### src/rtl/conv_pool_sched_if.sv
// Bus between the layer scheduler (master) and the CSR block, engine and OFM SRAM (slave).
// Every control line is a single-cycle strobe sampled at the rising edge of clk1; there is no back-pressure.
interface conv_pool_sched_if #(
   parameter int ADDR_WIDTH    = 16,
   parameter int IMG_CNT_WIDTH = 8
);
   logic                     cmd_start;
   logic [IMG_CNT_WIDTH-1:0] cmd_num_img;
   logic                     busy;
   logic                     done;
   logic                     error;
   logic [IMG_CNT_WIDTH-1:0] img_idx;
   logic                     start_conv;
   logic                     ifm_read;
   logic [ADDR_WIDTH-1:0]    ifm_addr;
   logic                     wgt_read;
   logic [ADDR_WIDTH-1:0]    wgt_addr;
   logic                     out_valid;
   logic                     end_pool;
   logic                     ofm_we;
   logic [ADDR_WIDTH-1:0]    ofm_addr;
   logic [2:0]               fsm_state;

   modport master (
      input  cmd_start, cmd_num_img, ifm_read, wgt_read, out_valid, end_pool,
      output busy, done, error, img_idx, start_conv, ifm_addr, wgt_addr,
             ofm_we, ofm_addr, fsm_state
   );

   modport slave (
      output cmd_start, cmd_num_img, ifm_read, wgt_read, out_valid, end_pool,
      input  busy, done, error, img_idx, start_conv, ifm_addr, wgt_addr,
             ofm_we, ofm_addr, fsm_state
   );
endinterface

### src/rtl/conv_pool_sched.sv
// Batch scheduler for the fused conv+pool engine: issues start_conv per image and
// turns engine read/result strobes into IFM, weight and OFM SRAM addresses.
module conv_pool_sched #(
   parameter int IFM_SIZE       = 27,
   parameter int KERNEL_SIZE    = 5,
   parameter int STRIDE         = 1,
   parameter int PAD            = 2,
   parameter int KERNEL_POOL    = 3,
   parameter int STRIDE_POOL    = 2,
   parameter int CI             = 3,
   parameter int CO             = 8,
   parameter int ADDR_WIDTH     = 16,
   parameter int IMG_CNT_WIDTH  = 8,
   parameter int TIMEOUT_CYCLES = 1048576
) (
   input logic               clk1,
   input logic               rst,
   conv_pool_sched_if.master bus
);
   localparam int CONV_SIZE = (IFM_SIZE - KERNEL_SIZE + 2 * PAD) / STRIDE + 1;
   localparam int POOL_SIZE = (CONV_SIZE - KERNEL_POOL) / STRIDE_POOL + 1;
   localparam int IFM_WORDS = IFM_SIZE * IFM_SIZE * CI;
   localparam int WGT_WORDS = KERNEL_SIZE * KERNEL_SIZE * CI * CO;
   localparam int OUT_WORDS = POOL_SIZE * POOL_SIZE * CO;
   localparam int TW        = $clog2(TIMEOUT_CYCLES + 1);

   localparam logic [ADDR_WIDTH-1:0] IFM_LAST  = ADDR_WIDTH'(IFM_WORDS - 1);
   localparam logic [ADDR_WIDTH-1:0] IFM_STEP  = ADDR_WIDTH'(IFM_WORDS);
   localparam logic [ADDR_WIDTH-1:0] WGT_LAST  = ADDR_WIDTH'(WGT_WORDS - 1);
   localparam logic [ADDR_WIDTH-1:0] OUT_FULL  = ADDR_WIDTH'(OUT_WORDS);
   localparam logic [TW-1:0]         IDLE_LAST = TW'(TIMEOUT_CYCLES - 1);

   typedef enum logic [2:0] {IDLE, START, RUN, NEXT, DONE} state_t;

   state_t                   state, state_next;
   logic [IMG_CNT_WIDTH-1:0] num_img, img_idx;
   logic [ADDR_WIDTH-1:0]    ifm_base, ofm_base, ifm_cnt, wgt_cnt, out_cnt, end_cnt;
   logic [TW-1:0]            idle_cnt;
   logic                     error, accept, active, out_ok, timeout, last_img, clr_cnt;

   always_comb begin
      state_next = state;
      accept     = 1'b0;
      active     = bus.ifm_read | bus.wgt_read | bus.out_valid;
      out_ok     = bus.out_valid && (out_cnt != OUT_FULL);
      end_cnt    = out_cnt + ADDR_WIDTH'(out_ok);
      timeout    = !active && (idle_cnt == IDLE_LAST);
      last_img   = (img_idx == num_img - IMG_CNT_WIDTH'(1));
      case (state)
         IDLE: begin
            if (bus.cmd_start) begin
               accept     = 1'b1;
               state_next = (bus.cmd_num_img == '0) ? DONE : START;
            end
         end
         START: state_next = RUN;
         RUN: begin
            // A timeout abandons the whole batch, even if end_pool shows up the same cycle.
            if (timeout)           state_next = DONE;
            else if (bus.end_pool) state_next = last_img ? DONE : NEXT;
         end
         NEXT:    state_next = START;
         DONE:    state_next = IDLE;
         default: state_next = IDLE;
      endcase
   end

   always_ff @(posedge clk1) begin
      if (rst) state <= IDLE;
      else     state <= state_next;
   end

   assign clr_cnt = accept || (state == START) || (state == NEXT);

   always_ff @(posedge clk1) begin
      if (rst) begin
         error    <= 1'b0;
         num_img  <= '0;
         img_idx  <= '0;
         ifm_base <= '0;
         ofm_base <= '0;
         ifm_cnt  <= '0;
         wgt_cnt  <= '0;
         out_cnt  <= '0;
         idle_cnt <= '0;
      end else begin
         if (accept) begin
            error    <= 1'b0;
            num_img  <= bus.cmd_num_img;
            img_idx  <= '0;
            ifm_base <= '0;
            ofm_base <= '0;
         end
         if (clr_cnt) begin
            ifm_cnt  <= '0;
            wgt_cnt  <= '0;
            out_cnt  <= '0;
            idle_cnt <= '0;
         end
         if (state == NEXT) begin
            img_idx  <= img_idx + IMG_CNT_WIDTH'(1);
            ifm_base <= ifm_base + IFM_STEP;
            ofm_base <= ofm_base + OUT_FULL;
         end
         if (state == RUN) begin
            if (bus.ifm_read && (ifm_cnt != IFM_LAST)) ifm_cnt <= ifm_cnt + ADDR_WIDTH'(1);
            if (bus.wgt_read) wgt_cnt <= (wgt_cnt == WGT_LAST) ? '0 : wgt_cnt + ADDR_WIDTH'(1);
            if (out_ok) out_cnt <= out_cnt + ADDR_WIDTH'(1);
            idle_cnt <= active ? '0 : idle_cnt + TW'(1);
            // Error sources: surplus result beat, short image at end_pool, stalled engine.
            if (bus.out_valid && !out_ok)               error <= 1'b1;
            if (bus.end_pool && (end_cnt != OUT_FULL))  error <= 1'b1;
            if (timeout)                                error <= 1'b1;
         end
      end
   end

   assign bus.busy       = (state != IDLE);
   assign bus.done       = (state == DONE);
   assign bus.start_conv = (state == START);
   assign bus.error      = error;
   assign bus.img_idx    = img_idx;
   assign bus.ifm_addr   = ifm_base + ifm_cnt;
   assign bus.wgt_addr   = wgt_cnt;
   assign bus.ofm_addr   = ofm_base + out_cnt;
   assign bus.ofm_we     = (state == RUN) && out_ok;
   assign bus.fsm_state  = state;
endmodule

### src/flat_wrapper.sv
// flat-port wrapper written by rule: the top's interface ports become plain ports
module conv_pool_sched_flat 
#(
   parameter int IFM_SIZE       = 27,
   parameter int KERNEL_SIZE    = 5,
   parameter int STRIDE         = 1,
   parameter int PAD            = 2,
   parameter int KERNEL_POOL    = 3,
   parameter int STRIDE_POOL    = 2,
   parameter int CI             = 3,
   parameter int CO             = 8,
   parameter int ADDR_WIDTH     = 16,
   parameter int IMG_CNT_WIDTH  = 8,
   parameter int TIMEOUT_CYCLES = 1048576
)
  (clk1, rst, bus_cmd_start, bus_cmd_num_img, bus_ifm_read, bus_wgt_read, bus_out_valid, bus_end_pool, bus_busy, bus_done, bus_error, bus_img_idx, bus_start_conv, bus_ifm_addr, bus_wgt_addr, bus_ofm_we, bus_ofm_addr, bus_fsm_state);
  conv_pool_sched_if #(.ADDR_WIDTH(ADDR_WIDTH), .IMG_CNT_WIDTH(IMG_CNT_WIDTH)) bus_i ();
  input logic clk1;
  input logic rst;
  input wire logic [$bits(bus_i.cmd_start)-1:0] bus_cmd_start;
  input wire logic [$bits(bus_i.cmd_num_img)-1:0] bus_cmd_num_img;
  input wire logic [$bits(bus_i.ifm_read)-1:0] bus_ifm_read;
  input wire logic [$bits(bus_i.wgt_read)-1:0] bus_wgt_read;
  input wire logic [$bits(bus_i.out_valid)-1:0] bus_out_valid;
  input wire logic [$bits(bus_i.end_pool)-1:0] bus_end_pool;
  output wire logic [$bits(bus_i.busy)-1:0] bus_busy;
  output wire logic [$bits(bus_i.done)-1:0] bus_done;
  output wire logic [$bits(bus_i.error)-1:0] bus_error;
  output wire logic [$bits(bus_i.img_idx)-1:0] bus_img_idx;
  output wire logic [$bits(bus_i.start_conv)-1:0] bus_start_conv;
  output wire logic [$bits(bus_i.ifm_addr)-1:0] bus_ifm_addr;
  output wire logic [$bits(bus_i.wgt_addr)-1:0] bus_wgt_addr;
  output wire logic [$bits(bus_i.ofm_we)-1:0] bus_ofm_we;
  output wire logic [$bits(bus_i.ofm_addr)-1:0] bus_ofm_addr;
  output wire logic [$bits(bus_i.fsm_state)-1:0] bus_fsm_state;
  assign bus_i.cmd_start = bus_cmd_start;
  assign bus_i.cmd_num_img = bus_cmd_num_img;
  assign bus_i.ifm_read = bus_ifm_read;
  assign bus_i.wgt_read = bus_wgt_read;
  assign bus_i.out_valid = bus_out_valid;
  assign bus_i.end_pool = bus_end_pool;
  assign bus_busy = bus_i.busy;
  assign bus_done = bus_i.done;
  assign bus_error = bus_i.error;
  assign bus_img_idx = bus_i.img_idx;
  assign bus_start_conv = bus_i.start_conv;
  assign bus_ifm_addr = bus_i.ifm_addr;
  assign bus_wgt_addr = bus_i.wgt_addr;
  assign bus_ofm_we = bus_i.ofm_we;
  assign bus_ofm_addr = bus_i.ofm_addr;
  assign bus_fsm_state = bus_i.fsm_state;
  conv_pool_sched #(.IFM_SIZE(IFM_SIZE), .KERNEL_SIZE(KERNEL_SIZE), .STRIDE(STRIDE), .PAD(PAD), .KERNEL_POOL(KERNEL_POOL), .STRIDE_POOL(STRIDE_POOL), .CI(CI), .CO(CO), .ADDR_WIDTH(ADDR_WIDTH), .IMG_CNT_WIDTH(IMG_CNT_WIDTH), .TIMEOUT_CYCLES(TIMEOUT_CYCLES)) u_core (.clk1(clk1), .rst(rst), .bus(bus_i));
endmodule
### config.mk
export PLATFORM = ihp-sg13g2
export DESIGN_NAME = conv_pool_sched_flat
export DESIGN_NICKNAME = d
export VERILOG_FILES = /design/src/rtl/conv_pool_sched_if.sv /design/src/rtl/conv_pool_sched.sv /design/src/flat_wrapper.sv
export SDC_FILE = /design/constraint.sdc
export NUM_CORES = 1
export LEC_CHECK = 0
export ABC_AREA = 0
export BUFFER_PORTS_ARGS = -buffer_cell sg13g2_buf_1
export CORE_UTILIZATION = 50
export CTS_CLUSTER_DIAMETER = 60
export DETAILED_ROUTE_END_ITERATION = 6
export GPL_ROUTABILITY_DRIVEN = 0
export PLACE_DENSITY = 0.7
export SLEW_MARGIN = 20
export SYNTH_ARGS = -nofsm -noshare
export SYNTH_HDL_FRONTEND = slang
export SYNTH_SLANG_ARGS = --single-unit
### constraint.sdc
create_clock -name clk1 -period 4.75 [get_ports clk1]
set_clock_uncertainty 0.05 [all_clocks]
set_input_delay 1.1875 -clock clk1 [delete_from_list [all_inputs] [get_ports clk1]]
set_output_delay 1.1875 -clock clk1 [all_outputs]
set_load 0.005 [all_outputs]
[After elaboration in Yosys (flattened, before gate mapping)]
Cells that the tools add are included.
Cells by class
  add/sub/neg operators: 11
  $mul: 0
  divide/modulo/power cells: 0
  magnitude comparators: 0
  equal/unequal tests: 12
  shifts and indexed selects: 0
  muxes and demuxes: 31
  bitwise logic cells: 2
  reductions and logical operators: 16
Operators with widths (count)
  16-bit two-way mux: 13
  21-bit two-way mux: 3
  16-bit by 1-bit adder with 16-bit output, second input constant: 3
  16-bit adder: 2
  16-bit by 11-bit inequality test with 1-bit output, second input constant: 2
  21-bit by 1-bit adder with 21-bit output, second input constant: 1
  21-bit by 20-bit == test with 1-bit output, second input constant: 1
  16-bit by 1-bit adder with 16-bit output: 1
  16-bit by 11-bit adder with 16-bit output, second input constant: 1
  16-bit by 12-bit adder with 16-bit output, second input constant: 1
  16-bit by 10-bit == test with 1-bit output, second input constant: 1
  8-bit two-way mux: 2
  16-bit by 12-bit inequality test with 1-bit output, second input constant: 1
  3-bit two-way mux: 5
  3-bit one-hot mux with 4 select lines: 1
  8-bit by 1-bit adder with 8-bit output, second input constant: 1
  8-bit == test: 1
  8-bit zero test: 1
  8-bit by 1-bit subtractor with 8-bit output, second input constant: 1
  1-bit two-way mux: 7
  3-bit by 2-bit == test with 1-bit output, second input constant: 2
  1-bit logical AND: 6
  2-bit nonzero test: 2
  3-bit by 1-bit == test with 1-bit output, second input constant: 1
  9 further kinds: 12
Word-level totals
  bits in registers: 121
  bits in latches: 0
  memory bits (writable): 0
  ROM bits: 0
  input bits: 15
  output and inout bits: 64
  logic and storage cells: 82
  memories kept: 0

[Longest topological paths before layout]
Gate-level depths: netlist (run 1).
  depth in word-level cells: 8
  depth in mapped cells: 13
  mapped depth without buffers: 10

[Worst setup path after synthesis (run 1)]
Ideal clock, no wire load.
  path kind: register to output
  from: register u_core.ifm_cnt[0]
  to: output bus_ifm_addr[15]
  arrival: 1.701 ns
  required time: 3.513 ns
  slack: 1.812 ns
  stages on the path, launching flop included: 13
  path buffers: 2
  path through: dfrbpq_1 buf_8 a22oi_1 a221oi_1 buf_4 a21oi_2 or4_1 a221oi_1 a21oi_2 or2_1 a221oi_1 nor4_1 nor4_2
On the way
  longest elaborated chain between the ends: 1
Ends and longest elaborated chain
  start: declaration: RTL line conv_pool_sched.sv:37  | logic [ADDR_WIDTH-1:0] ifm_base, ofm_base, ifm_cnt, wgt_cnt, out_cnt, end_cnt;
  start signal: assignment: RTL line conv_pool_sched.sv:106  | if (bus.ifm_read && (ifm_cnt != IFM_LAST)) ifm_cnt <= ifm_cnt + ADDR_WIDTH'(1);
  16-bit adder: RTL line conv_pool_sched.sv:123  | assign bus.ifm_addr = ifm_base + ifm_cnt;
  end: declaration: RTL line flat_wrapper.sv:31  | output wire logic [$bits(bus_i.ifm_addr)-1:0] bus_ifm_addr;
Every way passes these cells.

[Final worst setup path (run 1)]
Same ends and word-level chain as after synthesis.

==> impl_metrics.env, run 1 <==
export IMPL_run_status="finished, violations left"
export IMPL_violations="fanout limit"
export IMPL_num_rows=44
export IMPL_cts_tree="built"
export IMPL_cts_root_buffer="sg13g2_buf_8"
export IMPL_mappedNetlistArea_um2=14400
export IMPL_synth_cells_most_frequent="sg13g2_nor2_1 (134), sg13g2_dfrbpq_1 (118), sg13g2_a21oi_1 (100), sg13g2_nand2_1 (86), sg13g2_buf_1 (84)"
export IMPL_rrSetupSlack_ns=2.48
export IMPL_synth_top_cell_area_share_pct=40.1
export IMPL_crit_slowest_cell="sg13g2_a221oi_1"
export IMPL_h_tree_depth=5
export IMPL_boundaryPins=79
export IMPL_grt_pass1_wl_um=43400
export IMPL_timing_hold_worst_path_depth=2
export IMPL_clkLatencyLatePin_ns=0.37
export IMPL_setup_total_negative_slack_ns=0
export IMPL_cts_resized=0
export IMPL_rsz0062_at_grt="no"
export IMPL_clk_path_buf_depth=3
export IMPL_final_number_of_max_transition_violations=0
export IMPL_cts_hold_fix_buffers=0
export IMPL_core_area_um2=28200
export IMPL_layout_drive_gt1_share_pct=5.09
export IMPL_fin_crit_sh_pct=80.0
export IMPL_nets=1225
export IMPL_worstRegToRegCells=12
export IMPL_synth_main_ff_cell="sg13g2_dfrbpq_1"
export IMPL_leakagePower_uw=0.784
export IMPL_finish_utilization_pct=59.7
export IMPL_drv_fanout=1
export IMPL_power_per_cell_area_nw_per_um2=191
export IMPL_clk_transition_reported_paths_ns=0.02
export IMPL_gr_usage_all_layers_pct=8.71
export IMPL_count_of_mapped_cells_out_of_synthesis=1014
export IMPL_drtIter0Drc=366
export IMPL_timing_setup_critical_path_class="reg -> out"
export IMPL_cts_inserted_buffers=49
export IMPL_worstSetupStartpointType="register"
export IMPL_achievable_clock_frequency_ghz=0.263
export IMPL_grt_max_degree=17
export IMPL_num_antenna_cells=0
export IMPL_avg_synthesized_cell_area_um2=14.2
export IMPL_wl_um=26900
export IMPL_worst_endpoint_arrival_ns=2.56
export IMPL_floorplan_die_area_um2=41900
export IMPL_postCtsSetupRepairBufs=0
export IMPL_cell_by_cell_listing_of_the_critical_path="a22oi_1, a221oi_1, a21oi_2, or4_1, a221oi_1, a21oi_2, or2_1, a221oi_1, nor4_1, nor4_2, buf_1"
export IMPL_max_cap_violations=0
export IMPL_cp_data_required_time_ns=3.51
export IMPL_die_h_um=205
export IMPL_vdd_ir_drop_worst_mv=2.31
export IMPL_avgRoutedWirePerCell_um=22.1
export IMPL_synth_area_leaders="sg13g2_dfrbpq_1 (40%), sg13g2_nor2_1 (6.8%), sg13g2_a21oi_1 (6.3%)"
export IMPL_vias=7069
export IMPL_hpwl_um=20200
export IMPL_number_of_synthesized_register_bits=118
export IMPL_synth_warnings=1
export IMPL_max_stage_delay_ns=0.42
export IMPL_seq_area_frac_synth_pct=40.1
export IMPL_timing_final_setup_violations=0
export IMPL_final_hold_violation_count=0
export IMPL_layout_area_overhead_vs_synth_pct=16.8
export IMPL_yosysTopAreaCell="sg13g2_dfrbpq_1"
export IMPL_post_synth_num_cell_types=36
export IMPL_taps=0
export IMPL_endpoint_kind="output port"
export IMPL_drt_first_pass_iters=4
export IMPL_worstHoldPathType="reg -> reg"
export IMPL_die_width_um=205
export IMPL_floorplan_initialDensity_pct=51.1
export IMPL_critical_path_most_common_cell="sg13g2_a221oi_1"
export IMPL_worstPathMaxFanout=7
export IMPL_detail_routed_via_count_per_cell=5.80
export IMPL_number_of_remaining_drc_errors=0
export IMPL_io_buffer_count=78
export IMPL_initial_antenna_violation_count=0
export IMPL_grt_remaining_overflow=0
export IMPL_total_clock_sinks=118
export IMPL_drt_antenna_violating_nets=0
export IMPL_synth_most_common_cell="sg13g2_nor2_1"
export IMPL_period_needed_ns=3.80
export IMPL_timing_slew_headroom_pct=79.6
export IMPL_max_slew_worst_pin_slew_ns=0.511
export IMPL_grt_pass1_vias=6971
==> metrics by stage <==
step                      cells  total power, µW  hold WS, ns  area [µm²]  setup slack [ns]
after floorplan            1131             1690        0.228       15300              1.81
after global placement     1159             1810        0.241       15300              1.34
after detailed placement   1159             1810        0.246       15300              1.30
after CTS                  1218             3230        0.253       16800             0.913
after global routing       1218             3340        0.270       16800             0.723
final                      1218             3220        0.250       16800             0.952
==> logic make-up after synthesis <==
| kind of cell | synth area share, % |
|---|---|
| flops | 40.1 |
| buf+inv | 8.15 |
| other cells | 0.0504 |
| xor+xnor | 8.57 |
| simple gates | 27.5 |
| mux | 1.64 |
| compound gates | 14.0 |
==> layout by cell type (no fill, tap or decap), drive strengths merged <==
cell type	n
a21o	13
a21oi	102
a221oi	10
a22oi	24
and2	23
and3	5
and4	7
buf	182
dfrbpq	118
inv	50
mux2	13
nand2	87
nand2b	17
nand3	52
nand3b	18
nand4	21
nor2	136
nor2b	13
nor3	24
nor4	24
o21ai	56
or2	14
or3	4
or4	2
tiehi	118
xnor2	52
xor2	33
==> power breakdown <==
| part | internal (µW) | switching [µW] |
|---|---|---|
| clock network | 1000 | 408 |
| registers | 1390 | 29.4 |
| logic | 119 | 263 |
==> cell type report <==
type                    instances  area (µm²)
fillers                      1560       11400
multi-input cells             750        7440
flip-flops and latches        118        5780
clock buffers                  49        1500
repair buffers                133         965
tie cells                     118         856
inverters                      40         218
clock inverters                10        54.4
==> final timing paths <==
check	to	from
max	bus_ifm_addr[15]	u_core.ifm_cnt[0]
min	u_core.idle_cnt[17]	u_core.idle_cnt[17]
max reg2reg	u_core.bus.wgt_addr[15]	u_core.bus.fsm_state[1]
min reg2reg	u_core.idle_cnt[17]	u_core.idle_cnt[17]
==> per-layer routing <==
metal   vias up  GRT usage (%)  wire [µm]
Metal5        -              0          0
Metal4        0         0.0742        722
Metal3      104           13.9      12200
Metal2     3161           21.6      14000
Metal1     3804              -          -
==> state kept, by name, indices dropped and copies added, names as in the netlist <==
| name | count |
|---|---|
| u_core.idle_cnt | 21 |
| u_core.bus.img_idx | 8 |
| u_core.ofm_base | 13 |
| u_core.out_cnt | 16 |
| u_core.bus.error | 1 |
| u_core.num_img | 8 |
| u_core.bus.wgt_addr | 16 |
| u_core.bus.fsm_state | 3 |
| u_core.ifm_cnt | 16 |
| u_core.ifm_base | 16 |
==> critical path: cells and delay by family (launching register included) <==
kind                   cells  cell delay (ns)
AOI/OAI and AO/OA          6             1.22
and+or+nand+nor            4             0.65
DFF                        1             0.24
buffers and inverters      1             0.10
Note: power is estimated with default switching activity, not from simulation.
==> run 2, diff against run 1 <==
==> constraint.sdc (replaced) <==
create_clock -name clk1 -period 3.6 [get_ports clk1]
set_clock_uncertainty 0.05 [all_clocks]
set_input_delay 0.9 -clock clk1 [delete_from_list [all_inputs] [get_ports clk1]]
set_output_delay 0.9 -clock clk1 [all_outputs]
set_load 0.005 [all_outputs]
==> impl_metrics.env, run 2 (synthesized netlist as in run 1, its figures left out) <==
export IMPL_cts_root_buffer="sg13g2_buf_8"
export IMPL_cell_by_cell_listing_of_the_critical_path="a22oi_1, a221oi_1, buf_2, a21oi_2, or4_1, a221oi_1, a21oi_2, or2_1, a221oi_1, nor4_1, nor4_2, buf_1"
export IMPL_drtIter0Drc=409
export IMPL_crit_slowest_cell="sg13g2_a221oi_1"
export IMPL_grt_remaining_overflow=0
export IMPL_hpwl_um=20600
export IMPL_num_antenna_cells=0
export IMPL_timing_setup_critical_path_class="reg -> out"
export IMPL_io_buffer_count=78
export IMPL_finalHoldWorstSlack_ns=0.249
export IMPL_clk_path_buf_depth=3
export IMPL_wl_um=27100
export IMPL_detail_routed_via_count_per_cell=5.76
export IMPL_power_per_cell_area_nw_per_um2=251
export IMPL_grt_pass1_wl_um=43900
export IMPL_clk_transition_reported_paths_ns=0.02
export IMPL_taps=0
export IMPL_endpoint_kind="output port"
export IMPL_cts_resized=0
export IMPL_critical_path_most_common_cell="sg13g2_a221oi_1"
export IMPL_worstHoldStart="u_core.idle_cnt[17]"
export IMPL_drv_fanout=1
export IMPL_grt_pass1_vias=7118
export IMPL_cts_inserted_buffers=49
export IMPL_layout_area_overhead_vs_synth_pct=17.0
export IMPL_worstRegToRegCells=11
export IMPL_worstPathMaxFanout=7
export IMPL_grt_max_degree=17
export IMPL_multi_input_area_um2=7440
export IMPL_finish_utilization_pct=59.8
export IMPL_r2r_end="u_core.bus.wgt_addr[15]"
export IMPL_final_hold_violation_count=0
export IMPL_violations="fanout limit"
export IMPL_largest_register_ffs=21
export IMPL_timing_slew_headroom_pct=80.8
export IMPL_mostFrequentLayoutCell="sg13g2_buf_1"
export IMPL_floorplan_die_area_um2=41900
export IMPL_run_status="finished, violations left"
export IMPL_max_stage_delay_ns=0.31
export IMPL_fin_total_pwr_uw=4230
export IMPL_layout_area_seq_um2=5780
export IMPL_avgRoutedWirePerCell_um=22.1
export IMPL_floorplan_initialDensity_pct=51.1
export IMPL_timing_hold_worst_path_depth=2
export IMPL_core_area_um2=28200
export IMPL_place_detailed_instances=1162
export IMPL_h_tree_depth=5
export IMPL_period_needed_ns=3.35
export IMPL_setup_total_negative_slack_ns=0
export IMPL_drt_first_pass_iters=4
export IMPL_achievable_clock_frequency_ghz=0.298
export IMPL_rsz0062_at_grt="no"
export IMPL_layout_drive_gt1_share_pct=5.15
export IMPL_nets=1230
export IMPL_gr_usage_all_layers_pct=8.80
export IMPL_final_number_of_max_transition_violations=0
export IMPL_timing_final_setup_violations=0
export IMPL_number_of_remaining_drc_errors=0
export IMPL_die_h_um=205
export IMPL_rrSetupSlack_ns=1.58
export IMPL_stdcell_count=1223
export IMPL_total_clock_sinks=118
export IMPL_vdd_ir_drop_worst_mv=10.8
export IMPL_max_slew_worst_pin_slew_ns=0.482
export IMPL_crit_reg_reg_startpoint="u_core.bus.fsm_state[2]"
export IMPL_largest_reg_by_ff_count="u_core.idle_cnt"
export IMPL_worstHoldPathType="reg -> reg"
export IMPL_initial_antenna_violation_count=0
export IMPL_layout_filler_cell_count=1589
export IMPL_leakagePower_uw=0.777
export IMPL_vias=7046
export IMPL_worst_min_delay_path_endpoint="u_core.idle_cnt[17]"
export IMPL_cp_data_required_time_ns=2.65
export IMPL_num_rows=44
export IMPL_clkLatencyLatePin_ns=0.37
export IMPL_drt_antenna_violating_nets=0
export IMPL_fin_crit_sh_pct=93.2
export IMPL_cts_tree="built"
export IMPL_worstSetupStartpointType="register"
export IMPL_worst_endpoint_arrival_ns=2.40
export IMPL_die_width_um=205
export IMPL_layout_cells_most_common_list="sg13g2_buf_1 (137), sg13g2_nor2_1 (134), sg13g2_dfrbpq_1 (118), sg13g2_tiehi (118), sg13g2_a21oi_1 (100)"
export IMPL_max_cap_violations=0
export IMPL_boundaryPins=79
==> run 2: worst max-delay path: cells and delay by family (launching register included) <==
family,cells,cell delay (ns)
AOI/OAI and AO/OA,6,0.90
buffers and inverters,2,0.24
DFF,1,0.26
and+or+nand+nor,4,0.64
==> run 2: metal layers <==
metal | GRT usage, % | vias up | share of wire, % | wire length, µm
Metal3 | 14.4 | 124 | 45 | 12200
Metal1 | - | 3825 | - | -
Metal5 | 0 | - | 0 | 0
Metal2 | 21.5 | 3097 | 52 | 14200
Metal4 | 0.0424 | 0 | 2.4 | 663
==> run 2: layout make-up <==
cell class / instances / area share [%]
tie cells: 118 / 5.08
clock inverters: 10 / 0.323
repair buffers: 138 / 5.95
flip-flops and latches: 118 / 34.3
clock buffers: 49 / 8.92
inverters: 40 / 1.29
multi-input cells: 750 / 44.1
==> run 2: timing repair <==
action	in CTS	in global routing
setup endpoints to repair	0	3
setup buffers	0	2
hold buffers	0	0
==> run 2: worst max-delay path by stage <==
stage | start | endpoint | slack (ns) | cells after the start
after floorplan | u_core.ifm_cnt[0] | bus_ifm_addr[15] | 0.95 | 12
after global placement | u_core.ifm_cnt[0] | bus_ifm_addr[15] | 0.60 | 11
after detailed placement | u_core.ifm_cnt[0] | bus_ifm_addr[15] | 0.49 | 11
after CTS | u_core.ifm_cnt[0] | bus_ifm_addr[15] | 0.08 | 11
after global routing | u_core.ifm_cnt[0] | bus_ifm_addr[15] | 0.05 | 12
final | u_core.ifm_cnt[0] | bus_ifm_addr[15] | 0.25 | 12
==> run 2: through the flow <==
step	setup WS [ns]	cell area, µm²
2_1_floorplan	0.949	15300
5_1_grt	0.0504	16900
3_5_place_dp	0.490	15300
4_1_cts	0.0807	16800
3_3_place_gp	0.602	15300
6_report	0.246	16900
==> run 2: power breakdown <==
part           internal [µW]  switching [µW]
clock network           1320             528
registers               1840            35.4
logic                    159             347
